[config.mk]
export PLATFORM = ihp-sg13g2
export DESIGN_NAME = inst_fetch_queue
export DESIGN_NICKNAME = d
export VERILOG_FILES = /design/src/rtl/inst_fetch_queue_pkg.sv /design/src/rtl/inst_fetch_queue_fifo.sv /design/src/rtl/inst_fetch_queue.sv
export SDC_FILE = /design/constraint.sdc
export NUM_CORES = 1
export LEC_CHECK = 0
export BUFFER_PORTS_ARGS = -buffer_cell sg13g2_buf_1
export CAP_MARGIN = 15
export CORE_MARGIN = 20
export CORE_UTILIZATION = 45
export DETAILED_ROUTE_END_ITERATION = 10
export GPL_TIMING_DRIVEN = 0
export HOLD_SLACK_MARGIN = 0.1
export PLACE_DENSITY = 0.7
export SYNTH_ARGS = -nofsm -noshare
export SYNTH_HDL_FRONTEND = slang
export SYNTH_SLANG_ARGS = --single-unit
[constraint.sdc]
create_clock -name clk -period 3.31 [get_ports clk]
set_input_delay 0.1655 -clock clk [delete_from_list [all_inputs] [get_ports clk]]
set_output_delay 0.1655 -clock clk [all_outputs]
set_load 0.01 [all_outputs]
[src/rtl/inst_fetch_queue_pkg.sv]
// Shared types and constants for the fetch front-end: the queue-entry layout,
// the reset PC default, the PC increment helper and the base opcode encodings.
package inst_fetch_queue_pkg;

  localparam logic [31:0] RESET_PC_DEFAULT = 32'h0000_0000;
  localparam logic [31:0] PC_STEP          = 32'd4;

  typedef struct packed {
    logic [31:0] pc;
    logic [31:0] instr;
  } iq_entry_t;

  localparam int unsigned IQ_ENTRY_W = $bits(iq_entry_t);

  typedef enum logic [6:0] {
    OPC_LOAD   = 7'b000_0011,
    OPC_OP_IMM = 7'b001_0011,
    OPC_AUIPC  = 7'b001_0111,
    OPC_STORE  = 7'b010_0011,
    OPC_OP     = 7'b011_0011,
    OPC_LUI    = 7'b011_0111,
    OPC_BRANCH = 7'b110_0011,
    OPC_JALR   = 7'b110_0111,
    OPC_JAL    = 7'b110_1111
  } opcode_e;

  function automatic logic [31:0] next_pc(input logic [31:0] pc);
    return pc + PC_STEP;
  endfunction

endpackage

[src/rtl/inst_fetch_queue_fifo.sv]
// Synchronous FIFO with push/pop/clear and occupancy count; a power-of-two depth
// lets the pointers wrap naturally.
module sync_fifo #(
  parameter int unsigned WIDTH = 64,
  parameter int unsigned DEPTH = 4
) (
  input  logic                     clk,
  input  logic                     rst_n,
  input  logic                     clear_i,
  input  logic                     push_i,
  input  logic [WIDTH-1:0]         wdata_i,
  input  logic                     pop_i,
  output logic [WIDTH-1:0]         rdata_o,
  output logic [$clog2(DEPTH):0]   count_o,
  output logic                     empty_o,
  output logic                     full_o
);

  localparam int unsigned PTR_W = $clog2(DEPTH);
  localparam int unsigned CNT_W = PTR_W + 1;

  logic [WIDTH-1:0] mem_q [DEPTH];
  logic [PTR_W-1:0] wr_ptr_q, wr_ptr_d, rd_ptr_q, rd_ptr_d;
  logic [CNT_W-1:0] count_q, count_d;
  logic             do_push, do_pop;

  assign empty_o = (count_q == '0);
  assign full_o  = (count_q == CNT_W'(DEPTH));
  assign do_pop  = pop_i && !empty_o;
  assign do_push = push_i && (!full_o || do_pop);

  // NOTE: every signal assigned in always_comb gets its default first, so no path can infer a latch.
  always_comb begin
    wr_ptr_d = wr_ptr_q;
    rd_ptr_d = rd_ptr_q;
    count_d  = count_q;
    if (clear_i) begin
      wr_ptr_d = '0;
      rd_ptr_d = '0;
      count_d  = '0;
    end else begin
      if (do_push) wr_ptr_d = wr_ptr_q + PTR_W'(1);
      if (do_pop)  rd_ptr_d = rd_ptr_q + PTR_W'(1);
      case ({do_push, do_pop})
        2'b10:   count_d = count_q + CNT_W'(1);
        2'b01:   count_d = count_q - CNT_W'(1);
        default: count_d = count_q;
      endcase
    end
  end

  // NOTE: state registers use non-blocking assignments so every flop samples pre-edge values.
  always_ff @(posedge clk) begin
    if (!rst_n) begin
      wr_ptr_q <= '0;
      rd_ptr_q <= '0;
      count_q  <= '0;
    end else begin
      wr_ptr_q <= wr_ptr_d;
      rd_ptr_q <= rd_ptr_d;
      count_q  <= count_d;
    end
  end

  // NOTE: storage is not reset; count gates every read, so stale contents are never observed.
  always_ff @(posedge clk) begin
    if (do_push && !clear_i) mem_q[wr_ptr_q] <= wdata_i;
  end

  assign rdata_o = empty_o ? '0 : mem_q[rd_ptr_q];
  assign count_o = count_q;

endmodule

[src/rtl/inst_fetch_queue.sv]
// Fetch front-end: owns the PC, issues credit-limited reads to a 1-cycle imem,
// queues returned words with their PCs and redirects on flush.
module inst_fetch_queue
  import inst_fetch_queue_pkg::*;
#(
  parameter int unsigned DEPTH    = 4,
  parameter logic [31:0] RESET_PC = RESET_PC_DEFAULT
) (
  input  logic        clk,
  input  logic        rst_n,
  output logic        imem_rd_en,
  output logic [31:0] imem_addr,
  input  logic [31:0] imem_data,
  input  logic        flush,
  input  logic [31:0] flush_pc,
  input  logic        dispatch_rd,
  output logic        inst_valid,
  output logic [31:0] instruction,
  output logic [31:0] inst_pc,
  output logic        empty,
  output logic        full
);

  localparam int unsigned CNT_W = $clog2(DEPTH) + 1;

  logic [31:0]      pc_q, pc_d, req_pc_q, req_pc_d;
  logic             inflight_q, inflight_d;
  logic [CNT_W-1:0] count;
  logic [CNT_W:0]   credit_used;
  logic             issue, push, pop;
  iq_entry_t        wr_entry, head_entry;

  // Reserving a slot for the in-flight word guarantees every return has space.
  assign credit_used = {1'b0, count} + (CNT_W + 1)'(inflight_q);
  assign issue       = !flush && (credit_used < (CNT_W + 1)'(DEPTH));
  assign push        = inflight_q && !flush;
  assign pop         = dispatch_rd && inst_valid && !flush;
  assign wr_entry    = '{pc: req_pc_q, instr: imem_data};

  always_comb begin
    pc_d       = pc_q;
    req_pc_d   = req_pc_q;
    inflight_d = issue;
    if (flush) begin
      pc_d = flush_pc;
    end else if (issue) begin
      pc_d     = next_pc(pc_q);
      req_pc_d = pc_q;
    end
  end

  always_ff @(posedge clk) begin
    if (!rst_n) begin
      pc_q       <= RESET_PC;
      req_pc_q   <= '0;
      inflight_q <= 1'b0;
    end else begin
      pc_q       <= pc_d;
      req_pc_q   <= req_pc_d;
      inflight_q <= inflight_d;
    end
  end

  sync_fifo #(
    .WIDTH (IQ_ENTRY_W),
    .DEPTH (DEPTH)
  ) u_fifo (
    .clk     (clk),
    .rst_n   (rst_n),
    .clear_i (flush),
    .push_i  (push),
    .wdata_i (wr_entry),
    .pop_i   (pop),
    .rdata_o (head_entry),
    .count_o (count),
    .empty_o (empty),
    .full_o  (full)
  );

  assign imem_rd_en  = issue;
  assign imem_addr   = pc_q;
  assign inst_valid  = !empty;
  assign instruction = head_entry.instr;
  assign inst_pc     = head_entry.pc;

endmodule

=== After elaboration in Yosys (flattened, before gate mapping) ===
Memories as Yosys holds them, arrays and structs flattened. A register that Yosys moved wholly into a read port is not among the register bits.
Cells that the tools add are included.

* Add/sub/neg operators: 6
* Multiply operators: 0
* Divide/modulo/power cells: 0
* Magnitude comparators: 1
* Equality and inequality tests: 3
* Shifts and indexed selects: 0
* Mux-type cells: 8
* Bitwise operators: 2
* Reductions and logical operators: 16

{| class="wikitable"
|+ Operators with widths
! operator !! count
|-
| $mux 32 || 2
|-
| $mux 64 || 1
|-
| $add 32x3->32 const B || 1
|-
| $logic_and 1x1->1 || 7
|-
| $pmux 3 s2 || 1
|-
| $add 2x1->2 const B || 2
|-
| $add 3x1->4 || 1
|-
| $lt 4x3->1 const B || 1
|-
| $mux 2 || 2
|-
| $reduce_bool 2->1 || 2
|-
| $add 3x1->3 const B || 1
|-
| $eq 3x3->1 const B || 1
|-
| $logic_not 1->1 || 3
|-
| $logic_not 3->1 || 1
|-
| $sub 3x1->3 const B || 1
|-
| $eq 2x1->1 const B || 1
|-
| $eq 2x2->1 const B || 1
|-
| $mux 1 || 2
|-
| $not 1->1 || 2
|-
| $reduce_and 2->1 || 1
|-
| $reduce_or 2->1 || 1
|-
| $logic_or 1x1->1 || 1
|}

* Bits in registers: 72
* Latch bits: 0
* Memory bits (writable): 256
* ROM bits: 0
* Input port bits: 68
* Output and inout port bits: 100
* Word-level logic and storage cells: 43
* Memories: 1

{| class="wikitable"
|+ Memory list
! memory !! words !! bits a word !! rd ports !! clocked after Yosys merged registers in !! write ports !! RTL line !! RTL
|-
| u_fifo.mem_q || 4 || 64 || 1 || 1 || 1 || inst_fetch_queue_fifo.sv:22 || <nowiki>logic [WIDTH-1:0] mem_q [DEPTH];</nowiki>
|}

=== Depth between registers and ports, before layout ===
Gate-level depths: netlist of run 1.

* Depth after elaboration: 10
* Depth in mapped cells: 10
* Gate-level depth less buffers: 5

=== Hierarchy ===
From an unflattened synthesis of run 1, not the netlist that was laid out.

* Cells, all modules: 1117
* Area, all modules: 28692.9 um^2

{| class="wikitable"
|+ By module, submodules not included
! module !! instances !! cells each !! area an instance (um^2) !! seq. area each (um^2)
|-
| sync_fifo || 1 || 753 || 22632.8 || 12982.0
|-
| inst_fetch_queue || 1 || 364 || 6060.1 || 3184.3
|}

=== Worst setup path after synthesis of run 1 ===
No wires, ideal clock.

* Path kind: reg-to-reg
* Start point: register inflight_q
* End point: register req_pc_q[6]
* Setup time: 117 ps
* Data arrival time: 1099 ps
* Required time: 3193 ps
* Slack: 2094 ps
* Cell stages (with the launch flop): 11
* Path buffers: 5
* Clock period less this slack: 1216 ps
* Cell sequence: dfrbpq_1 -> buf_4 -> and3_1 -> buf_2 -> or2_1 -> buf_4 -> nor2_1 -> buf_4 -> buf_8 -> mux2_2 -> and2_1

* Longest elaborated chain between the ends: 4

{| class="wikitable"
|+ RTL lines
! element !! RTL line !! RTL
|-
| from (decl) || inst_fetch_queue.sv:27 || <nowiki>logic inflight_q, inflight_d;</nowiki>
|-
| from (signal assigned) || inst_fetch_queue.sv:60 || <nowiki>inflight_q <= inflight_d;</nowiki>
|-
| $add 3x1->4 || inst_fetch_queue.sv:34 || <nowiki>assign credit_used = {1'b0, count} + (CNT_W + 1)'(inflight_q);</nowiki>
|-
| $lt 4x3->1 || inst_fetch_queue.sv:35 || <nowiki>assign issue = !flush && (credit_used < (CNT_W + 1)'(DEPTH));</nowiki>
|-
| $logic_and 1x1->1 || inst_fetch_queue.sv:35 ||
|-
| $reduce_and 2->1 (no line) || - ||
|-
| to (signal assigned) || inst_fetch_queue.sv:59 || <nowiki>req_pc_q <= req_pc_d;</nowiki>
|-
| to (decl) || inst_fetch_queue.sv:26 || <nowiki>logic [31:0] pc_q, pc_d, req_pc_q, req_pc_d;</nowiki>
|}

No other way between the ends.
A chain may end at the register's enable or synchronous reset.

=== Final worst setup path of run 1 ===
* Start point: register u_fifo.count_q[2] (netlist: u_fifo.count_o[2])
* End point: output port inst_pc[11]

* Longest elaborated chain between the ends: 2

{| class="wikitable"
|+ RTL lines
! element !! RTL line !! RTL
|-
| from (decl) || inst_fetch_queue_fifo.sv:24 || <nowiki>logic [CNT_W-1:0] count_q, count_d;</nowiki>
|-
| from (signal assigned) || inst_fetch_queue_fifo.sv:61 || <nowiki>count_q <= count_d;</nowiki>
|-
| $logic_not 3->1 || inst_fetch_queue_fifo.sv:27 || <nowiki>assign empty_o = (count_q == '0);</nowiki>
|-
| $mux 64 || inst_fetch_queue_fifo.sv:70 || <nowiki>assign rdata_o = empty_o ? '0 : mem_q[rd_ptr_q];</nowiki>
|-
| to (decl) || inst_fetch_queue.sv:19 || <nowiki>output logic [31:0] inst_pc,</nowiki>
|}

No other way between the ends.

==> out/results.ini, run 1 <==
[status]
outcome = finished, final reports clean

[synthesis]
synth_top_area_share_pct = 57.8
synth_area_leaders = dfrbpq_1 58%, mux2_1 19%, mux4_1 8.7%, nor2b_1 2.3%, buf_8 1.5%
syn_area_um2 = 27900
seq_area_frac_synth_pct = 57.8
synth_area_leader_cell = dfrbpq_1
syn_inst = 1075
synth-seq-cells = 330
synthDistinctLibCells = 31
ys.flop_type = dfrbpq_1
syn_area_per_cell_um2 = 26.0
yosysWarnings = 1

[timing]
fanout_violations = 0
fmax_mhz = 401
fin_crit_ns = 2.49
rsz0062_at_grt = no
slew_headroom_pct = 80.3
setup_violations = 0
setup_tns_ns = 0
period_share_pct = 75.4
final.setup_skew_ns = 0.00963
hold_viol_final = 0
worstMarginPinSlew_ns = 0.495
report.final.slew_viol_count = 0

[worst_setup_path]
startpoint = u_fifo.count_o[2]$_SDFFE_PP0P_
crit-reg2reg-launch = u_fifo.count_o[0]$_SDFFE_PP0P_
endpoint_kind = output pin
r2r-end = u_fifo.mem_q[1][62]$_DFFE_PP_
r2r_slack_ns = 1.12
r2r_cells = 12
start_kind = flop
critPathKind = flop to output pin
required_ns = 3.14
critical_path_arrival_ns = 2.33
path_max_fanout = 8

[global_routing]
grt.busiest_layer = Metal2
antenna_found_initial = 0
grt_usage_pct = 8.64
metal4_usage_pct = 0.0409
grt_pass1_wl_mm = 83.6
grt_pass1_vias = 10800
overflow = 0
grtUsagemetal3_pct = 14.0
use_metal2_pct = 21.2
grt_max_degree = 9

[layout]
synthToLayoutAreaGrowth_pct = 26.9
nets = 1822
fillCellCount = 2992
seq_area_um2 = 16200
n_antenna_cell = 0
fin_cells = 1759
multiInputGateArea_um2 = 10600
drive_above_1_share_pct = 6.94

[placed_design]
gp_congestion = 0.565
portBuffers = 165
dpl.hpwl_mm = 41.9
post-place-cells = 1641

[job]
cap_violations = 0

[floorplanning]
nWellTaps = 0
die_w_um = 289
design.core.area_um2 = 61100
die_h_um = 289
io_pins = 168
fp-row-count = 65
start_util_pct = 45.7
die-area_um2 = 83600

[clock_network]
clkTransAtPathRegs_ns = 0.03
htree_levels = 3
clk_latency_ns = 0.32
clock_sinks = 330
numCtsBuffers = 51
cts_tree = built
cts_root_buf = buf_8
clk_path_buf_depth = 3

[routing]
wl_per_cell_um = 31.5
ant_nets = 0
drt_wl_total_mm = 55.4
first_pass_iters = 5
viasPerCell = 5.59
vias = 9840
drtIter0Drc = 415
route.detailed.drc = 0

[hold_path]
holdPathEnd = imem_addr[1]$_SDFFE_PN0P_
hp-start = flush_pc[1]
hold_class = input pin to flop
min_path_cells = 3

[power_and_ir_drop]
p_leak_nw = 1860
power.density_nw_per_um2 = 277
ir_worst_vdd_uv = 12500
p_total_mw = 9.84

timing repair:
item                                   in CTS  in global routing
gates resized for setup                     0                  0
endpoints found under the hold margin     156                  0
hold buffers                               60                  0
setup buffers                               0                  0
sequential cells by signal (all words and copies together) (netlist names), named ones only:
register and flops:
u_fifo.mem_q 256, imem_addr 32, req_pc_q 32, u_fifo.count_o 3
u_fifo.rd_ptr_q 2, u_fifo.wr_ptr_q 2, inflight_q 1
synthesized netlist by cell type (11+ instances only):
library cell / number
a21oi_1: 27
and2_1: 45
buf_1: 25
buf_2: 28
buf_4: 13
buf_8: 18
dfrbpq_1: 330
inv_1: 11
mux2_1: 290
mux4_1: 64
nand2_1: 15
nand4_1: 14
nor2b_1: 72
o21ai_1: 35
xnor2_1: 17
xor2_1: 17
kinds of logic (layout without fill, tap and decap cells):
family | Yosys count | count (layout) | share of synthesized area, %
XOR/XNOR | 34 | 34 | 1.77
other | 1 | 330 | 0.0260
buffers and inverters | 96 | 451 | 4.13
AND/OR/NAND/NOR | 195 | 195 | 6.52
multiplexers | 355 | 355 | 27.6
flip-flops | 330 | 330 | 57.8
AO/OA/AOI/OAI | 64 | 64 | 2.09
final cells by class:
class / count / share of cell area (%)
buffer: 85 / 3.08
clock buffer: 58 / 6.86
inverter: 11 / 0.169
multi-input combinational: 648 / 29.9
sequential: 330 / 45.6
tie: 330 / 6.75
timing repair buffer: 297 / 7.61
power by group:
group / total (mW) / internal [mW] / switching, mW
combinational: 0.550 / 0.344 / 0.207
clock: 3.53 / 2.34 / 1.19
sequential: 5.76 / 5.66 / 0.0934
total: 9.84 / 8.35 / 1.49
metal layers:
layer	vias to the layer above	wire (um)
Metal5	-	46
Metal4	4	911
Metal3	126	25000
Metal2	4460	29500
Metal1	5250	-
worst max-delay path by stage:
stage,end,cells past startpoint
2_1_floorplan,req_pc_q[6]$_SDFFE_PN0P_,10
3_3_place_gp,inst_pc[22],7
3_5_place_dp,inst_pc[11],10
4_1_cts,inst_pc[11],10
5_1_grt,inst_pc[22],10
6_report,inst_pc[11],10
stage by stage:
| stage | util (%) | hold WS (ns) | setup WS [ns] | instance area (um2) |
|---|---|---|---|---|
| 3_3_place_gp | 51.6 | 0.308 | 1.68 | 31500 |
| 4_1_cts | 58.1 | 0.105 | 0.699 | 35500 |
| 5_1_grt | 58.1 | 0.113 | 0.524 | 35500 |
| 2_1_floorplan | - | 0.268 | 2.09 | 30300 |
| 6_report | 58.1 | 0.138 | 0.815 | 35500 |
| 3_5_place_dp | 52.5 | 0.309 | 1.06 | 32100 |
worst max-delay path, cell delays in order (launching register included):
cell and delay, ns:
dfrbpq_1 0.16, buf_1 0.12, buf_2 0.13, buf_1 0.18
nor3_1 0.31, buf_2 0.19, buf_1 0.24, buf_2 0.19
buf_1 0.25, nor2b_1 0.12, buf_1 0.11
cells in the final DEF, fill, tap and decap left out, drive strengths merged:
cell type      n
a21oi         27
a22oi          2
and2          45
and3           1
and4           3
buf          380
dfrbpq       330
dlygate4sd3   60
inv           11
mux2         291
mux4          64
nand2         15
nand2b         3
nand3          9
nand3b         3
nand4         14
nor2          10
nor2b         72
nor3           9
nor4           7
o21ai         35
or2            3
or4            1
tiehi        330
xnor2         17
xor2          17
Note: power is estimated with default switching activity, not from simulation.
==> run 2, diff against run 1 <==
--- a/config.mk
+++ b/config.mk
@@ -5,6 +5,7 @@
 export SDC_FILE = /design/constraint.sdc
 export NUM_CORES = 1
 export LEC_CHECK = 0
+export ABC_AREA = 1
 export BUFFER_PORTS_ARGS = -buffer_cell sg13g2_buf_1
 export CAP_MARGIN = 15
 export CORE_MARGIN = 20
@@ -12,7 +13,7 @@
 export DETAILED_ROUTE_END_ITERATION = 10
 export GPL_TIMING_DRIVEN = 0
 export HOLD_SLACK_MARGIN = 0.1
-export PLACE_DENSITY = 0.7
+export PLACE_DENSITY = 0.73
 export SYNTH_ARGS = -nofsm -noshare
 export SYNTH_HDL_FRONTEND = slang
 export SYNTH_SLANG_ARGS = --single-unit
==> constraint.sdc (replaced) <==
create_clock -name clk -period 2.1 [get_ports clk]
set_input_delay 0.105 -clock clk [delete_from_list [all_inputs] [get_ports clk]]
set_output_delay 0.105 -clock clk [all_outputs]
set_load 0.01 [all_outputs]
==> out/results.ini, run 2 <==
[synthesis]
yosysMostFrequentCell = o21ai_1
syn_area_um2 = 28300
synth_top_area_share_pct = 57.2
seq_area_frac_synth_pct = 57.2
synth-seq-cells = 330
yosysWarnings = 1
syn_inst = 1799
synthDistinctLibCells = 27
ys_top_cells_by_count = 384 x o21ai_1, 330 x dfrbpq_1, 291 x nand2_1
synth_area_leader_cell = dfrbpq_1
syn_area_per_cell_um2 = 15.7
ys.flop_type = dfrbpq_1
synth_area_leaders = dfrbpq_1 57%, o21ai_1 12%, nand2_1 7.5%, a21oi_1 5.5%, nand2b_1 4.5%

[status]
outcome = finished, violations left
violations = setup timing

[clock_network]
clkTransAtPathRegs_ns = 0.03
clk_latency_ns = 0.32
clock_sinks = 330
clk_path_buf_depth = 3
cts_tree = built
cts_root_buf = buf_8
htree_levels = 3
numCtsBuffers = 51

[floorplanning]
design.core.area_um2 = 61400
die-area_um2 = 84500
nWellTaps = 0
start_util_pct = 46.0
io_pins = 168
fp-row-count = 65
die_w_um = 291
die_h_um = 291

[global_routing]
grt_usage_pct = 10.3
overflow = 0
grt_pass1_vias = 14700
antenna_found_initial = 0
grt_max_degree = 9
grt_pass1_wl_mm = 103

[worst_setup_path]
critPathKind = flop to flop
endpoint_kind = flop
start_kind = flop
required_ns = 2.29
critical_path_arrival_ns = 2.36
path_max_fanout = 3

[timing]
rsz0062_at_grt = yes
setup_violations = 3
worstMarginPinSlew_ns = 0.376
slew_headroom_pct = 85.0
whs_ns = 0.134
report.final.slew_viol_count = 0
period_share_pct = 103
final.setup_skew_ns = 0.0112
hold_viol_final = 0
setup_tns_ns = -0.102
setup_slack_ns = -0.0675
fanout_violations = 0
fmax_mhz = 461
fin_crit_ns = 2.17

[placed_design]
portBuffers = 165
gp_congestion = 0.547
dpl.hpwl_mm = 51.4

[layout]
synthToLayoutAreaGrowth_pct = 29.7
final_cell_mix = 449 x buf_1, 384 x o21ai_1, 330 x tiehi
layout_commonest_cell = buf_1
drive_above_1_share_pct = 3.86
nets = 2651
top_register = u_fifo.mem_q
n_antenna_cell = 0
largest_register_ffs = 256

[routing]
route.detailed.drc = 0
viasPerCell = 5.62
first_pass_iters = 5
drtIter0Drc = 765
wl_per_cell_um = 26.3
ant_nets = 0
vias = 14500
drt_wl_total_mm = 68.0

[power_and_ir_drop]
p_leak_nw = 1770
power.density_nw_per_um2 = 424
ir_worst_vdd_uv = 6720

[hold_path]
hold_class = input pin to flop

[job]
cap_violations = 0

==> run 2: cell type report <==
cell class | instances | area, um2
plain buffers | 131 | 1010
clock buffers | 58 | 2430
fillers | 3192 | 24800
inverters | 175 | 965
multi-input cells | 1162 | 10200
flip-flops and latches | 330 | 16200
tie cells | 330 | 2400
repair buffers | 402 | 3530
==> run 2: cells by family (layout without fill, tap and decap cells) <==
family                 after synthesis  after routing  share of synthesized area [%]
other                                1            330                         0.0257
AND/OR/NAND/NOR                    569            569                           16.5
buffers and inverters              306            766                           6.94
AO/OA/AOI/OAI                      584            584                           18.9
flip-flops                         330            330                           57.2
XOR/XNOR                             9              9                          0.462
==> run 2: final timing paths <==
path | startpoint | endpoint | slack (ns) | depth (start not counted)
worst max-delay path | imem_addr[4]$_SDFFE_PN0P_ | imem_addr[31]$_SDFFE_PN0P_ | -0.07 | 16
worst min-delay path | dispatch_rd | flop | 0.13 | 5
worst max register to register | imem_addr[4]$_SDFFE_PN0P_ | imem_addr[31]$_SDFFE_PN0P_ | -0.07 | 16
worst min register to register | u_fifo.mem_q[1][9]$_DFFE_PP_ | u_fifo.mem_q[1][9]$_DFFE_PP_ | 0.28 | 2
==> run 2: routing by layer <==
metal | vias up | track usage, % | routed length (um)
Metal1 | 7443 | - | -
Metal2 | 6624 | 25.8 | 35000
Metal3 | 464 | 16.2 | 29600
Metal4 | 4 | 0.325 | 3400
Metal5 | - | 0 | 20
==> run 2: worst max-delay path: stages, from the launching register on <==
cell	delay, ns
dfrbpq_2	0.20
inv_4	0.04
nor3_2	0.11
nand4_1	0.17
nor3_2	0.11
nand4_1	0.17
nor3_2	0.11
nand4_1	0.16
nor3_2	0.13
nand4_1	0.19
nor3_2	0.11
buf_2	0.12
nand4_1	0.15
buf_1	0.11
nand2_1	0.03
nand2_1	0.06
a21oi_1	0.06
==> run 2: through the flow <==
step | setup WS (ns) | total power [mW] | util [%] | cell area (um2) | cells
finish | -0.0675 | 15.6 | 59.7 | 36700 | 2588
global route | -0.261 | 15.9 | 59.7 | 36700 | 2588
CTS | -0.111 | 15.6 | 59.6 | 36600 | 2589
detailed placement | -0.728 | 9.94 | 53.4 | 32800 | 2421
global placement | -0.640 | 9.88 | 51.9 | 31900 | 2293
floorplan | -0.251 | 9.67 | - | 30700 | 2128
==> run 2: what timing repair did <==
action                                 in CTS  in global routing
setup endpoints to repair                  30                116
pin swaps                                  11                  9
setup buffers                              47                 11
hold buffers                               65                  0
gates resized for setup                     5                 18
endpoints found under the hold margin     159                  0
==> run 2: where the power goes <==
part | switching (mW) | internal (mW) | total, mW
clock network | 1.88 | 3.68 | 5.57
logic | 0.509 | 0.372 | 0.881
registers | 0.124 | 8.98 | 9.10
total | 2.51 | 13.0 | 15.6
==> run 3, diff against run 2 <==
--- a/config.mk
+++ b/config.mk
@@ -13,7 +13,10 @@
 export DETAILED_ROUTE_END_ITERATION = 10
 export GPL_TIMING_DRIVEN = 0
 export HOLD_SLACK_MARGIN = 0.1
-export PLACE_DENSITY = 0.73
+export PLACE_DENSITY = 0.72
+export REMOVE_ABC_BUFFERS = 1
+export SKIP_CTS_REPAIR_TIMING = 1
 export SYNTH_ARGS = -nofsm -noshare
 export SYNTH_HDL_FRONTEND = slang
+export SYNTH_HIERARCHICAL = 1
 export SYNTH_SLANG_ARGS = --single-unit
==> out/results.ini, run 3 <==
[floorplanning]
io_pins = 168
fp-row-count = 68
die-area_um2 = 90800
design.core.area_um2 = 67100
start_util_pct = 45.8
nWellTaps = 0
die_w_um = 301
die_h_um = 301

[status]
violations = setup timing
outcome = finished, violations left

[timing]
slew_headroom_pct = 88.0
hold_viol_final = 0
whs_ns = 0.117
fmax_mhz = 378
rsz0062_at_grt = yes
setup_tns_ns = -3.11
fanout_violations = 0
report.final.slew_viol_count = 0
period_share_pct = 126
setup_slack_ns = -0.546
setup_violations = 12
fin_crit_ns = 2.65
final.setup_skew_ns = 0.0119
worstMarginPinSlew_ns = 0.301

[layout]
design_area_um2 = 37600
nets = 2616
fin_cells = 2553
multiInputGateArea_um2 = 11000
top_register = u_fifo/mem_q
final_cell_mix = 377 x o21ai_1, 337 x buf_1, 330 x tiehi
utilization_pct = 56.0
drive_above_1_share_pct = 15.5
synthToLayoutAreaGrowth_pct = 22.3
seq_area_um2 = 16200
layout_commonest_cell = o21ai_1
n_antenna_cell = 0
fillCellCount = 3610
largest_register_ffs = 256

[worst_setup_path]
start_kind = flop
critPathKind = flop to flop
critical_path_arrival_ns = 2.84
required_ns = 2.29
path_max_fanout = 5
endpoint_kind = flop

[routing]
drt_wl_total_mm = 67.6
wl_per_cell_um = 26.5
first_pass_iters = 4
dr_wl_metal4_mm = 2.14
drtIter0Drc = 793
ant_nets = 0
viasPerCell = 5.65
wl_metal2_mm = 35.6
route.detailed.drc = 0
dr_wl_metal3_mm = 29.9
routed.top_layer = Metal5
vias = 14400

[clock_network]
clkTransAtPathRegs_ns = 0.03
clk_latency_ns = 0.33
cts_root_buf = buf_8
clock_sinks = 330
cts_tree = built
numCtsBuffers = 51
clk_path_buf_depth = 3
htree_levels = 3

[global_routing]
overflow = 0
grt_usage_pct = 9.31
grt_pass1_wl_mm = 99.6
antenna_found_initial = 0
grt_max_degree = 9
grt_pass1_vias = 14200

[synthesis]
synth-seq-cells = 330
yosysMostFrequentCell = o21ai_1
yosysWarnings = 4
synth_comb_area_leader = simple AND/OR/NAND/NOR gates
synth_area_leaders = dfrbpq_1 53%, o21ai_1 11%, nand2_2 8.0%, a21oi_1 5.1%, buf_16 4.1%
synthMuxAreaShare_pct = 0
synth_simple_gate_area_share_pct = 18.4
syn_inst = 1819
synth_area_leader_cell = dfrbpq_1
seq_area_frac_synth_pct = 52.6
syn_area_per_cell_um2 = 16.9
syn_area_um2 = 30700
synth-compound-area-share_pct = 17.3
ys.flop_type = dfrbpq_1
synth_top_area_share_pct = 52.6
synthDistinctLibCells = 25
ys_top_cells_by_count = 377 x o21ai_1, 330 x dfrbpq_1, 226 x nand2_2
synth_xor_area_share_pct = 0.142

[placed_design]
dpl_cell_area_um2 = 33300
gp_congestion = 0.527
pre_cts_ws_ns = -1.01
portBuffers = 167
dpl.hpwl_mm = 49.8
post-place-cells = 2390

[power_and_ir_drop]
ir_worst_vdd_uv = 17700
p_total_mw = 15.6
p_leak_nw = 2070
power.density_nw_per_um2 = 415

[job]
cap_violations = 0

[hold_path]
hold_class = input pin to flop

run 3: worst max-delay path, cell delays in order, from the launching register on:
cell      delay (ns)
dfrbpq_2        0.21
nand2_2         0.07
nor3_2          0.12
nand4_1         0.20
nor3_2          0.15
nand4_1         0.15
buf_4           0.13
nor3_2          0.15
nand4_1         0.23
nor3_2          0.15
nand3_1         0.18
nor3_2          0.14
nand3_1         0.19
nor3_2          0.14
inv_1           0.07
nand2b_1        0.06
nand3_1         0.10
a21oi_2         0.09
run 3: routing by layer:
layer	vias to the layer above	GRT usage (%)
Metal5	-	0
Metal1	7407	-
Metal2	6667	22.5
Metal4	6	0.0473
Metal3	351	15.4
run 3: power by group:
| group | internal, mW | switching [mW] | total [mW] |
|---|---|---|---|
| registers | 8.96 | 0.151 | 9.12 |
| clock network | 3.68 | 1.94 | 5.63 |
| logic | 0.390 | 0.484 | 0.874 |
| total | 13.0 | 2.58 | 15.6 |
run 3: cell type report:
cell class              instances  area share, %
clock buffers                  58           6.48
inverters                     189           2.77
multi-input cells            1165           29.3
flip-flops and latches        330           43.0
tie cells                     330           6.37
repair buffers                481           12.0
run 3: cell families after synthesis:
kind of cell           Yosys count
other                            2
AND/OR/NAND/NOR                582
flip-flops                     330
XOR/XNOR                         3
buffers and inverters          322
AO/OA/AOI/OAI                  580
run 3: worst paths after layout:
path	from	slack, ns	end	cells past startpoint
setup reg to reg	imem_addr[2]$_SDFFE_PN0P_	-0.55	imem_addr[29]$_SDFFE_PN0P_	17
setup / recovery	imem_addr[2]$_SDFFE_PN0P_	-0.55	imem_addr[29]$_SDFFE_PN0P_	17
hold / removal	flush_pc[31]	0.12	imem_addr[31]$_SDFFE_PN0P_	4
hold reg to reg	u_fifo/mem_q[1][23]$_DFFE_PP_	0.28	u_fifo/mem_q[1][23]$_DFFE_PP_	2
